`config.mk`:
```
export PLATFORM = ihp-sg13g2
export DESIGN_NAME = y86_fetch_seq
export DESIGN_NICKNAME = d
export VERILOG_FILES = /design/src/rtl/y86_fetch_seq.sv
export SDC_FILE = /design/constraint.sdc
export NUM_CORES = 1
export LEC_CHECK = 0
export ABC_AREA = 1
export BUFFER_PORTS_ARGS = -buffer_cell sg13g2_buf_2
export CORE_MARGIN = 17
export CORE_UTILIZATION = 50
export CTS_CLUSTER_SIZE = 6
export DETAILED_ROUTE_END_ITERATION = 12
export PLACE_DENSITY_LB_ADDON = 0.12
export SLEW_MARGIN = 20
export SYNTH_ARGS = -nofsm -noshare
export SYNTH_HDL_FRONTEND = slang
export SYNTH_SLANG_ARGS = --single-unit
```
`constraint.sdc`:
```
create_clock -name clk -period 4.45 [get_ports clk]
set_input_delay 0.6675 -clock clk [delete_from_list [all_inputs] [get_ports clk]]
set_output_delay 0.6675 -clock clk [all_outputs]
set_load 0.01 [all_outputs]
```
`src/rtl/y86_fetch_seq.sv`:
```
// Byte-serial Y86-64 instruction fetch for the SEQ datapath.
// Reads one instruction byte per req/ack handshake. It decodes the length from the icode and
// assembles icode/ifun/rA/rB/valC/valP.
module y86_fetch_seq #(
  parameter int unsigned MEM_BYTES = 4096
) (
  input  logic        clk,
  input  logic        rst,
  input  logic        start,
  input  logic [63:0] pc,
  output logic        mem_req,
  output logic [63:0] mem_addr,
  input  logic        mem_ack,
  input  logic [7:0]  mem_rdata,
  input  logic        mem_err,
  output logic        busy,
  output logic        done,
  output logic [3:0]  icode,
  output logic [3:0]  ifun,
  output logic [3:0]  rA,
  output logic [3:0]  rB,
  output logic [63:0] valC,
  output logic [63:0] valP,
  output logic        instr_valid,
  output logic        imem_error
);

  typedef enum logic [1:0] {StIdle, StFetch, StDone} state_e;

  state_e      st_q, st_d;
  logic [63:0] pc_q, pc_d;
  logic [3:0]  idx_q, idx_d;
  logic [3:0]  icode_q, icode_d;
  logic [3:0]  ifun_q, ifun_d;
  logic [3:0]  ra_q, ra_d;
  logic [3:0]  rb_q, rb_d;
  logic [63:0] valc_q, valc_d;
  logic [63:0] valp_q, valp_d;
  logic        ivalid_q, ivalid_d;
  logic        err_q, err_d;

  // Total instruction length in bytes; undefined icodes occupy one byte.
  function automatic logic [3:0] instr_len(input logic [3:0] ic);
    case (ic)
      4'h2, 4'h6, 4'hA, 4'hB: instr_len = 4'd2;
      4'h7, 4'h8:             instr_len = 4'd9;
      4'h3, 4'h4, 4'h5:       instr_len = 4'd10;
      default:                instr_len = 4'd1;
    endcase
  endfunction

  function automatic logic has_reg(input logic [3:0] ic);
    has_reg = (ic >= 4'h2 && ic <= 4'h6) || ic == 4'hA || ic == 4'hB;
  endfunction

  // Byte index of the first constant byte, 0 when there is no constant.
  function automatic logic [3:0] const_base(input logic [3:0] ic);
    case (ic)
      4'h7, 4'h8:       const_base = 4'd1;
      4'h3, 4'h4, 4'h5: const_base = 4'd2;
      default:          const_base = 4'd0;
    endcase
  endfunction

  logic [64:0] addr_sum;
  logic [63:0] addr;
  logic        addr_bad;
  logic [3:0]  cur_ic;
  logic [3:0]  cur_len;
  logic [3:0]  cbase;
  logic [3:0]  kidx;

  // Current byte address with overflow-aware range check; byte 0 decodes straight off the bus.
  always_comb begin
    addr_sum = {1'b0, pc_q} + {61'b0, idx_q};
    addr     = addr_sum[63:0];
    addr_bad = addr_sum[64] | (addr >= 64'(MEM_BYTES));
    cur_ic   = (idx_q == 4'd0) ? mem_rdata[7:4] : icode_q;
    cur_len  = instr_len(cur_ic);
    cbase    = const_base(cur_ic);
    kidx     = idx_q - cbase;
  end

  // Next-state logic and handshake outputs.
  always_comb begin
    st_d     = st_q;
    pc_d     = pc_q;
    idx_d    = idx_q;
    icode_d  = icode_q;
    ifun_d   = ifun_q;
    ra_d     = ra_q;
    rb_d     = rb_q;
    valc_d   = valc_q;
    valp_d   = valp_q;
    ivalid_d = ivalid_q;
    err_d    = err_q;
    mem_req  = 1'b0;
    mem_addr = addr;
    busy     = (st_q != StIdle);
    done     = (st_q == StDone);
    unique case (st_q)
      StIdle: begin
        if (start) begin
          pc_d     = pc;
          idx_d    = 4'd0;
          err_d    = 1'b0;
          valc_d   = 64'd0;
          icode_d  = 4'h0;
          ifun_d   = 4'h0;
          ra_d     = 4'hF;
          rb_d     = 4'hF;
          ivalid_d = 1'b1;
          st_d     = StFetch;
        end
      end
      StFetch: begin
        if (addr_bad) begin
          // Abort without ever presenting the bad address to memory.
          err_d  = 1'b1;
          valp_d = addr;
          st_d   = StDone;
        end else begin
          mem_req = 1'b1;
          if (mem_ack) begin
            if (mem_err) begin
              err_d  = 1'b1;
              valp_d = addr;
              st_d   = StDone;
            end else begin
              idx_d = idx_q + 4'd1;
              if (idx_q == 4'd0) begin
                icode_d  = mem_rdata[7:4];
                ifun_d   = mem_rdata[3:0];
                ivalid_d = (mem_rdata[7:4] <= 4'hB);
              end
              if (has_reg(cur_ic) && idx_q == 4'd1) begin
                ra_d = mem_rdata[7:4];
                rb_d = mem_rdata[3:0];
              end
              if (cbase != 4'd0 && idx_q >= cbase) begin
                valc_d[{kidx[2:0], 3'b000} +: 8] = mem_rdata;
              end
              if (idx_q == cur_len - 4'd1) begin
                valp_d = pc_q + 64'(cur_len);
                st_d   = StDone;
              end
            end
          end
        end
      end
      StDone: st_d = StIdle;
      default: st_d = StIdle;
    endcase
  end

  // State registers with asynchronous reset.
  always_ff @(posedge clk or posedge rst) begin
    if (rst) begin
      st_q     <= StIdle;
      pc_q     <= 64'd0;
      idx_q    <= 4'd0;
      icode_q  <= 4'h0;
      ifun_q   <= 4'h0;
      ra_q     <= 4'hF;
      rb_q     <= 4'hF;
      valc_q   <= 64'd0;
      valp_q   <= 64'd0;
      ivalid_q <= 1'b1;
      err_q    <= 1'b0;
    end else begin
      st_q     <= st_d;
      pc_q     <= pc_d;
      idx_q    <= idx_d;
      icode_q  <= icode_d;
      ifun_q   <= ifun_d;
      ra_q     <= ra_d;
      rb_q     <= rb_d;
      valc_q   <= valc_d;
      valp_q   <= valp_d;
      ivalid_q <= ivalid_d;
      err_q    <= err_d;
    end
  end

  assign icode       = icode_q;
  assign ifun        = ifun_q;
  assign rA          = ra_q;
  assign rB          = rb_q;
  assign valC        = valc_q;
  assign valP        = valp_q;
  assign instr_valid = ivalid_q;
  assign imem_error  = err_q;

endmodule

```
==> run metrics, run 1 <==
run status=completed; portion of synthesized cell area occupied by the leading cell type=51.81%; static power due to leakage=1052 nW; # diodes=0; share of synthesized area spent on multiplexers=1.599%; total number of tap cells=0; row count=52; Clk Latency, worst-skew pair=0.30 ns; TritonCTS Buffers=45; number of nets in the layout=1846; critical register-to-register path startpoint=pc_q[0]; largest delay contributor family on the critical path=simple AND/OR/NAND/NOR gates; post-place instance area=23220 um2; number of filler cells placed in the layout=2067; slew at the pin closest to its max-slew limit=0.4554 ns; first-pass GRT wire length=72.96 mm; Pwr Total=7.446 mW; die boundary height=236.1 um; iteration-0 DRC count of the detailed router=722; maximum fanout along the worst path=8; PortBufs=289; Worst-path clk slew=0.02 ns; Syn Inst Count=1377; Worst Skew=0.008538 ns; count of state elements after synthesis=216; number of cells on the worst hold path=2; average detailed-routed wire length per instance=27.46 um; largest stage delay on the critical path=0.23 ns; element type at the critical path end=register; average instance area after synthesis=14.83 um2; global placer's final weighted congestion=0.5887; number of max-fanout violations in the final report=0; share of the synthesized area in compound gates (AO/OA/AOI/OAI)=9.053%; Final setup violation count=0; worst r2r dst=valP[26]; hold path startpoint=valP[60]; post-synth net total=1454; area grow syn2layout=23.93%; clock tree from TritonCTS=built; grt total ovfl=0; endpoint with the worst hold slack=valP[60]; area of the die=55750 um2; final period utilization=89.00%; parity-gate share of the synthesized area counting xor and xnor cells=3.838%; Yosys warning total=1; time the final worst path needs with I/O delays and setup=3.961 ns; Chip Width=236.1 um; number of distinct library cell variants in the gate-level netlist after synthesis=28; min-delay worst type=reg -> reg; highest-delay cell along the critical path=xnor2_1; initial core utilization=51.54%; worst-case register-to-register setup slack=0.49 ns; number of H-tree levels=3; worst ir drop on vdd=6.335 mV; initial antenna violation count=0; total routed wirelength=48.63 mm; worst setup path start=pc_q[0]; share of synthesized area occupied by flip-flops and latches=51.81%; WP buf/inv=7; # Max-Cap Violations=0; data required time of the critical path=4.62 ns; Power Dens Cells=294.2 nW/um2; mapped cell area=20420 um2; antenna-violating nets left=0; number of remaining DRC errors=0; Max Clock Freq=0.2525 GHz; area of the multi-input gates=8216 um2; Worst Path Arrival=4.13 ns; largest net degree at the start of global routing=9; Global Route Usage Sum=11.15%; crit start category=register; R2R depth=26; Vias per Instance=5.867; Post-Route Hold Slack=0.2829 ns; DP Wirelength=39.33 mm; number of ports placed on the die boundary=290; layout cell share with drive strength beyond 1=20.95%; worst relative slew slack=81.84%; total negative setup slack=0 ns; fin. max-slew vios=0; most common cell in the synthesized netlist=nand2_1; kind of critical path=reg -> reg; largest family of logic cells by synthesized area=simple AND/OR/NAND/NOR gates; cell taking the most area after synthesis=dfrbpq_1; number of sinks on the clock net=216; setup repair after global routing missed its margin=false; Finished Cell Area=25310 um2; predominant post-synthesis flop cell=dfrbpq_1; cell types with the highest counts after synthesis=nand2_1, dfrbpq_1, inv_1; number of detailed-route iterations in the first pass=5; master cell of the clock root buffer=buf_8; vias in the first global route=10490; Hold Fails Final Rpt=0; simple-gate portion of the synthesized area=25.70%; area occupied by registers=10580 um2; core box area=39630 um2; number of vias after detailed routing=10390; number of buffers on the longest clock path=3; top post-synthesis cells by area=dfrbpq_1, nand2_1, nor2_1
## final cells by class
type | count | area share, %
Timing Repair Buffer | 415 | 14.02
Inverter | 171 | 3.706
Multi-Input combinational cell | 920 | 32.46
Sequential cell | 216 | 41.81
Clock buffer | 49 | 8.007
## tightest hold or removal path, stage by stage (launching register included)
cell	delay, ns
dfrbpq_1	0.17
inv_1	0.03
a21oi_1	0.05
## metrics by stage
stage          setup WS [ns]  util [%]  std cells
6_report              0.4893     63.87       1771
5_1_grt              0.03252     63.87       1771
4_1_cts               0.1956     63.70       1764
3_5_place_dp          0.2048     58.59       1715
3_3_place_gp          0.4993     58.59       1715
2_1_floorplan          1.330         -       1377
## worst max path at each step
stage,cells past startpoint,slack [ns],end
detailed placement,24,0.20,valP[20]
global route,25,0.03,valP[18]
finish,26,0.49,valP[26]
global placement,25,0.50,valP[47]
CTS,24,0.20,valP[18]
floorplan,22,1.33,mem_req
## flip-flops by register name (all words and copies together), names as in the netlist
name / count
valC: 64
idx_q: 4
rB: 4
st_q: 2
rA: 4
icode: 4
instr_valid: 1
valP: 64
ifun: 4
pc_q: 64
imem_error: 1
## routing by layer
metal,vias up,global-route usage [%],wire (um)
Metal5,-,0,0
Metal4,0,0.5285,1603
Metal3,222,18.15,22250
Metal2,4782,26.84,24780
Metal1,5386,-,-
## where the power goes
group          switching (mW)  internal (mW)
clock                   0.638           1.45
combinational            1.18          0.684
sequential              0.223           3.27
total                    2.04           5.40
## cells by family after synthesis
logic type | count (synthesis)
AO/OA/AOI/OAI | 203
XOR/XNOR | 54
AND/OR/NAND/NOR | 645
multiplexers | 18
buffers and inverters | 241
flip-flops | 216
## cell usage in the layout, fill, tap and decap left out
| cell | count |
|---|---|
| buf_2 | 292 |
| xnor2_1 | 50 |
| a21o_1 | 1 |
| mux2_1 | 18 |
| buf_1 | 122 |
| dfrbpq_1 | 216 |
| o21ai_1 | 112 |
| nand2_2 | 10 |
| nand2b_1 | 17 |
| nand2_1 | 278 |
| inv_2 | 1 |
| nand4_1 | 27 |
| buf_16 | 40 |
| nor2b_2 | 4 |
| inv_1 | 169 |
| buf_4 | 1 |
| nor4_1 | 18 |
| nor2_1 | 151 |
| nand3b_1 | 2 |
| xor2_1 | 4 |
| nor2_2 | 6 |
| nor3_2 | 7 |
| buf_8 | 9 |
| and2_1 | 2 |
| nor2b_1 | 13 |
| nand3_1 | 86 |
| inv_4 | 1 |
| a22oi_1 | 2 |
| nor3_1 | 24 |
| a21oi_1 | 88 |
## what timing repair did
item                                    in CTS  in global routing
endpoints found under the setup margin       0                 72
setup buffers                                0                  7
hold buffers                                 0                  0
resized for setup                            0                  2
Power figures use the tool's default switching activity.
==> inputs of run 2 (changes only) <==
--- a/config.mk
+++ b/config.mk
@@ -6,12 +6,12 @@
 export NUM_CORES = 1
 export LEC_CHECK = 0
 export ABC_AREA = 1
-export BUFFER_PORTS_ARGS = -buffer_cell sg13g2_buf_2
 export CORE_MARGIN = 17
-export CORE_UTILIZATION = 50
+export CORE_UTILIZATION = 55
 export CTS_CLUSTER_SIZE = 6
 export DETAILED_ROUTE_END_ITERATION = 12
-export PLACE_DENSITY_LB_ADDON = 0.12
+export DONT_BUFFER_PORTS = 1
+export PLACE_DENSITY = 0.76
 export SLEW_MARGIN = 20
 export SYNTH_ARGS = -nofsm -noshare
 export SYNTH_HDL_FRONTEND = slang
==> run 2 against run 1 <==
- core utilization fell by 1.6 points
- sequential cell count did not move
- power is 4.8% lower
- cell count shrank 17%
- critical path depth shrank 6
- design area shrank 11%
- critical endpoint is now mem_req
- largest cell class unchanged
==> run metrics, run 2 (synthesized netlist as in run 1, its figures left out) <==
run status=completed; R2R depth=27 (+3.8%); total of cells resized after clock tree synthesis=0 (unchanged); DP Wirelength=37.58 mm (-4.5%); Max Clock Freq=0.2472 GHz (-2.1%); Clk Latency, worst-skew pair=0.31 ns (about the same); highest-count cells in the layout ignoring fill and taps=nand2_1, dfrbpq_1, inv_1; layout cell share with drive strength beyond 1=5.303% (-16 points); Core Util, Final=62.26% (-1.6 points); largest delay contributor family on the critical path=simple AND/OR/NAND/NOR gates; die boundary height=226.7 um (-4.0%); worst setup path start=idx_q[1]; number of nets in the layout=1546 (-16%); total routed wirelength=46.19 mm (-5.0%); number of filler cells placed in the layout=1846 (-11%); initial core utilization=56.28% (+4.7 points); Power Dens Cells=313.9 nW/um2 (+6.7%); final period utilization=90.91% (+1.9 points); DP Cell Count=1420 (-17%); vias in the first global route=9284 (-11%); initial antenna violation count=0 (unchanged); total number of tap cells=0 (unchanged); antenna-violating nets left=0 (unchanged); endpoint with the worst hold slack=rA[3]; most frequent standard cell in the layout excluding fill and tap cells=nand2_1; kind of critical path=reg -> out; number of detailed-route iterations in the first pass=4 (-1); row count=50 (-3.8%); area grow syn2layout=10.62%; Global Route Usage Sum=11.62% (+0.46 points); min-delay worst type=reg -> reg; Metal3 wirelength from detailed routing=20.41 mm (-8.2%); routed length on Metal4=1.686 mm (+5.2%); Final setup violation count=0 (unchanged); PortBufs=0 (-100%); grt total ovfl=0 (unchanged); Post-Layout Cell Count=1471 (-17%); crit start category=register; Worst Path Arrival=3.38 ns (-0.75 ns); data required time of the critical path=3.78 ns (-0.84 ns); clock tree from TritonCTS=built; WP buf/inv=2 (-5); element type at the critical path end=output pin; number of cells on the worst hold path=2 (unchanged); number of H-tree levels=3 (unchanged); total negative setup slack=0 ns (unchanged); Vias per Instance=6.521 (+11%); first-pass GRT wire length=68.71 mm (-5.8%); largest stage delay on the critical path=0.25 ns (+0.02 ns); topmost layer with routed signal wires=Metal4; cell-by-cell trace of the critical path=nor2_2 > o21ai_1 > nand2_2 > nand2_2 > nand4_1 > buf_1 > nor3_2 > nand2_1 > nor3_2 > nand3_1 > nor2b_1 > nand3_1 > nand2b_1 > xor2_1 > inv_1 > nor2_1 > nand2_1 > nor2_2 > nand2_1 > nor2_1; number of buffers on the longest clock path=3 (unchanged); # Max-Cap Violations=0 (unchanged); number of max-fanout violations in the final report=0 (unchanged); number of remaining DRC errors=0 (unchanged); fin. max-slew vios=0 (unchanged); number of vias after detailed routing=9592 (-7.7%); global placer's final weighted congestion=0.6043 (+2.6%); average detailed-routed wire length per instance=31.40 um (+14%); worst r2r dst=valC[0]; area of the die=51390 um2 (-7.8%); Metal2 Routed Length=24.08 mm (-2.8%); number of sinks on the clock net=216 (unchanged); Finished Cell Area=22590 um2 (-11%); Chip Width=226.7 um (-4.0%); TritonCTS Buffers=45 (unchanged); post-place instance area=20550 um2 (-11%); # diodes=0 (unchanged); iteration-0 DRC count of the detailed router=642 (-11%); hold path startpoint=rA[3]; setup repair after global routing missed its margin=false; count of hold buffers inserted by post-cts repair=0 (unchanged); core box area=36290 um2 (-8.4%); slew at the pin closest to its max-slew limit=0.4194 ns (-0.03604 ns); number of ports placed on the die boundary=290 (unchanged); Setup Buffers After CTS=0 (unchanged); time the final worst path needs with I/O delays and setup=4.046 ns (+0.08491 ns); worst relative slew slack=83.27% (+1.4 points); maximum fanout along the worst path=8 (unchanged); Worst-path clk slew=0.03 ns (about the same); Worst Skew=0.01052 ns (+0.001978 ns); worst ir drop on vdd=10.17 mV (+61%); master cell of the clock root buffer=buf_8; static power due to leakage=989.2 nW (-6.0%); Hold Fails Final Rpt=0 (unchanged); highest-delay cell along the critical path=dfrbpq_1; Pwr Total=7.092 mW (-4.8%); worst-case register-to-register setup slack=0.42 ns (-0.07 ns); cell repeated most along the worst path=nand2_1; critical register-to-register path startpoint=idx_q[1]; largest net degree at the start of global routing=9 (unchanged)
run 2: cell types whose count changed in the layout (fill, tap and decap cells not counted), sizes merged:
cell / before / now
buf: 464 / 164
run 2: report_power, final:
part	switching [mW]	total, mW	internal [mW]
sequential	0.344	3.62	3.27
combinational	0.972	1.39	0.418
clock	0.637	2.08	1.45
total	1.95	7.09	5.14
run 2: per-stage QoR:
step                hold slack, ns  setup slack (ns)
finish                      0.2955            0.4044
global route                0.3113          0.004460
CTS                         0.2917            0.3677
detailed placement          0.2837            0.3852
global placement            0.2785            0.5225
floorplan                   0.2679             1.330
run 2: final cells by class:
type	count	area (um2)	share of cell area, %
Timing Repair Buffer	115	836.4	3.703
Inverter	171	938.0	4.152
Multi-Input combinational cell	920	8208	36.33
Clock buffer	49	2027	8.971
Sequential cell	216	10580	46.84
run 2: worst max path at each step:
stage | slack, ns | cells past startpoint | end
global route | 0.004 | 27 | valC[0]
CTS | 0.37 | 27 | valP[17]
finish | 0.40 | 20 | mem_req
detailed placement | 0.39 | 27 | valP[9]
floorplan | 1.33 | 22 | mem_req
global placement | 0.52 | 27 | valP[9]
run 2: per-layer routing:
layer	global-route usage, %	vias to the layer above
Metal5	0	-
Metal1	-	4776
Metal2	29.56	4529
Metal3	18.04	287
Metal4	0.09347	0
run 2: worst register-to-register path, stage by stage, from the launching register on:
cell and delay, ns:
dfrbpq_1 0.25, nor2_2 0.08, o21ai_1 0.15, nand2_2 0.09, nand2_2 0.05, nand4_1 0.15, buf_1 0.21, nor3_2 0.22
nand2_1 0.20, nor3_2 0.19, nand3_1 0.18, nor2b_1 0.12, nand3_1 0.16, nand2b_1 0.13, xor2_1 0.14, inv_1 0.14
nor2_1 0.09, nand2_1 0.09, nor2_2 0.10, nand3_1 0.11, buf_2 0.12, nand2_2 0.04, nand3_1 0.25, nor2b_2 0.17
buf_1 0.14, buf_1 0.16, nand3_1 0.12, nand2_1 0.06
==> inputs of run 3 (changes only) <==
--- a/config.mk
+++ b/config.mk
@@ -5,12 +5,12 @@
 export SDC_FILE = /design/constraint.sdc
 export NUM_CORES = 1
 export LEC_CHECK = 0
-export ABC_AREA = 1
 export CORE_MARGIN = 17
 export CORE_UTILIZATION = 55
 export CTS_CLUSTER_SIZE = 6
 export DETAILED_ROUTE_END_ITERATION = 12
 export DONT_BUFFER_PORTS = 1
+export GPL_TIMING_DRIVEN = 0
 export PLACE_DENSITY = 0.76
 export SLEW_MARGIN = 20
 export SYNTH_ARGS = -nofsm -noshare
==> run 3 against run 2 <==
- sequential share of layout area fell by 3.0 points
- combinational power fell by 28%
- clock skew fell by 0.0023 ns
- cell count fell by 8.5%
- first-iteration DRC count rose by 39%
- register-to-register slack got worse by 0.04 ns
- setup slack got worse by 0.025 ns
- sequential cell count did not move
- critical path depth rose by 3
- design area rose by 6.7%
- critical path type is now reg -> reg
- largest power group unchanged
==> run metrics, run 3 <==
run status=completed; largest delay contributor family on the critical path=buffers and inverters; setup repair after global routing missed its margin=false; layout cell share with drive strength beyond 1=9.435% (+4.1 points); Core Util, Final=63.55% (+1.3 points); Worst-path clk slew=0.02 ns (about the same); portion of synthesized cell area occupied by the leading cell type=49.37% (-2.4 points); number of vias after detailed routing=9851 (+2.7%); Post-Route Hold Slack=0.2874 ns (-0.008148 ns); top post-synthesis cells by area=dfrbpq_1, mux2_1, nand3_1; Chip Width=231.4 um (+2.1%); Hold Fails Final Rpt=0 (unchanged); Levels on crit path=23 (+15%); fin. max-slew vios=0 (unchanged); DP Wirelength=43.09 mm (+15%); cell taking the most area after synthesis=dfrbpq_1; post-synth net total=1285 (-12%); PortBufs=0 (unchanged); kind of critical path=reg -> reg; core box area=37940 um2 (+4.5%); share of synthesized area occupied by flip-flops and latches=49.37% (-2.4 points); most common cell in the synthesized netlist=dfrbpq_1; Clk Latency, worst-skew pair=0.30 ns (about the same); count of hold buffers inserted by post-cts repair=0 (unchanged); Yosys warning total=1 (unchanged); highest-delay cell along the critical path=nor4_2; number of detailed-route iterations in the first pass=5 (+1); worst ir drop on vdd=9.423 mV (-7.3%); predominant post-synthesis flop cell=dfrbpq_1; total of cells resized after clock tree synthesis=0 (unchanged); area occupied by registers=10580 um2 (unchanged); hold path startpoint=rB[3]; slew at the pin closest to its max-slew limit=0.4232 ns (+0.003791 ns); WP buf/inv=13 (+11); area of the multi-input gates=9306 um2 (+13%); number of H-tree levels=3 (unchanged); number of sinks on the clock net=216 (unchanged); Worst Path Arrival=4.24 ns (+0.86 ns); mapped cell area=21440 um2 (+5.0%); Syn Inst Count=1208 (-12%); number of buffers on the longest clock path=3 (unchanged); Worst Skew=0.008206 ns (-0.002310 ns); average instance area after synthesis=17.74 um2 (+20%); total negative setup slack=0 ns (unchanged); Setup Buffers After CTS=0 (unchanged); number of distinct library cell variants in the gate-level netlist after synthesis=36 (+29%); number of max-fanout violations in the final report=0 (unchanged); row count=51 (+2.0%); min-delay worst type=reg -> reg; first-pass GRT wire length=79.26 mm (+15%); clock tree from TritonCTS=built; worst relative slew slack=83.12% (-0.15 points); most frequent standard cell in the layout excluding fill and tap cells=dfrbpq_1; number of nets in the layout=1421 (-8.1%); number of filler cells placed in the layout=1785 (-3.3%); final period utilization=91.48% (+0.56 points); highest-count cells in the layout ignoring fill and taps=dfrbpq_1, buf_1, mux2_1; crit start category=register; cell-by-cell trace of the critical path=buf_2 > buf_1 > a21oi_1 > a221oi_1 > a221oi_1 > buf_4 > buf_8 > buf_1 > buf_4 > buf_1 > nor3_1 > xnor2_1 > nand4_1 > nor4_2 > nand4_1 > buf_2 > nand2_2 > inv_4 > buf_8 > buf_1 > buf_8 > buf_1 > mux2_1; data required time of the critical path=4.62 ns (+0.84 ns); number of remaining DRC errors=0 (unchanged); vias in the first global route=9665 (+4.1%); largest net degree at the start of global routing=9 (unchanged); critical register-to-register path startpoint=idx_q[1]; Final setup violation count=0 (unchanged); area grow syn2layout=12.48%; static power due to leakage=1037 nW (+4.9%); cell types with the highest counts after synthesis=dfrbpq_1, mux2_1, nand3_1; iteration-0 DRC count of the detailed router=891 (+39%); average detailed-routed wire length per instance=40.07 um (+28%); initial core utilization=56.50% (+0.22 points); number of ports placed on the die boundary=290 (unchanged); worst setup path start=idx_q[1]; Global Route Usage Sum=13.03% (+1.4 points); TritonCTS Buffers=45 (unchanged); largest stage delay on the critical path=0.30 ns (+0.05 ns); # diodes=0 (unchanged); count of state elements after synthesis=216 (unchanged); number of cells on the worst hold path=2 (unchanged); total number of tap cells=0 (unchanged); total routed wirelength=53.94 mm (+17%); R2R depth=23 (-15%); cell repeated most along the worst path=buf_1; Power Dens Cells=273.4 nW/um2 (-13%); antenna-violating nets left=0 (unchanged); # Max-Cap Violations=0 (unchanged); Max Clock Freq=0.2457 GHz (-0.62%); Vias per Instance=7.319 (+12%); maximum fanout along the worst path=8 (unchanged); grt total ovfl=0 (unchanged); initial antenna violation count=0 (unchanged); global placer's final weighted congestion=0.5426 (-10%); die boundary height=231.4 um (+2.1%); time the final worst path needs with I/O delays and setup=4.071 ns (+0.02506 ns); element type at the critical path end=register; master cell of the clock root buffer=buf_8; area of the die=53550 um2 (+4.2%)
## run 3: cell types whose count changed after synthesis, sizes merged, moves of 17 or more
cell   before  now
inv       171   79
nand2     288   77
mux2       18  131
o21ai     112   76
a21o        1   37
a21oi      88   25
nor2      157   61
xor2        4   34
buf        70  113
and2        2   29
nand4      27   44
## run 3: logic make-up (layout without fill, tap and decap cells)
group	Yosys count	in the layout	share of synthesized area (%)
and+or+nand+nor	440	440	19.77
buffers and inverters	192	330	7.220
AOI/OAI and AO/OA	148	148	7.067
muxes	131	131	11.09
xor gates and xnor gates	81	81	5.485
DFF	216	216	49.37
## run 3: worst paths after layout
| kind | slack (ns) | endpoint |
|---|---|---|
| setup / recovery | 0.38 | valP[20] |
| hold / removal | 0.29 | rB[3] |
| setup reg to reg | 0.38 | valP[20] |
| hold reg to reg | 0.29 | rB[3] |
| max in group asynchronous | 2.62 | pc_q[12] |
| min in group asynchronous | 0.91 | pc_q[61] |
## run 3: layer usage
layer / global-route usage (%) / up-vias / routed length, um
Metal3: 19.85 / 435 / 23460
Metal4: 0.4957 / 8 / 3100
Metal1: - / 4609 / -
Metal5: 0 / - / 66
Metal2: 33.32 / 4799 / 27300
## run 3: layout make-up
cell class	instances	area share, %
inverter	79	1.814
clock buffer	49	8.406
buffer	113	4.613
sequential	216	43.89
multi-input combinational	800	38.60
timing repair buffer	89	2.679
## run 3: tightest hold or removal path, stage by stage, from the launching register on
cell      delay (ns)
dfrbpq_1        0.17
nand3_1         0.04
o21ai_1         0.04
## run 3: power breakdown
| part | internal (mW) | switching [mW] |
|---|---|---|
| logic | 0.433 | 0.561 |
| registers | 3.21 | 0.285 |
| clock network | 1.45 | 0.652 |
## run 3: through the flow
stage | cells | power, mW | setup WS [ns] | instance area [um2]
2_1_floorplan | 1208 | 4.158 | 1.720 | 21440
5_1_grt | 1346 | 6.788 | 0.1418 | 24110
3_3_place_gp | 1208 | 4.451 | 0.9954 | 21440
6_report | 1346 | 6.592 | 0.3793 | 24110
3_5_place_dp | 1297 | 4.499 | 0.4620 | 22080
4_1_cts | 1346 | 6.588 | 0.4208 | 24110
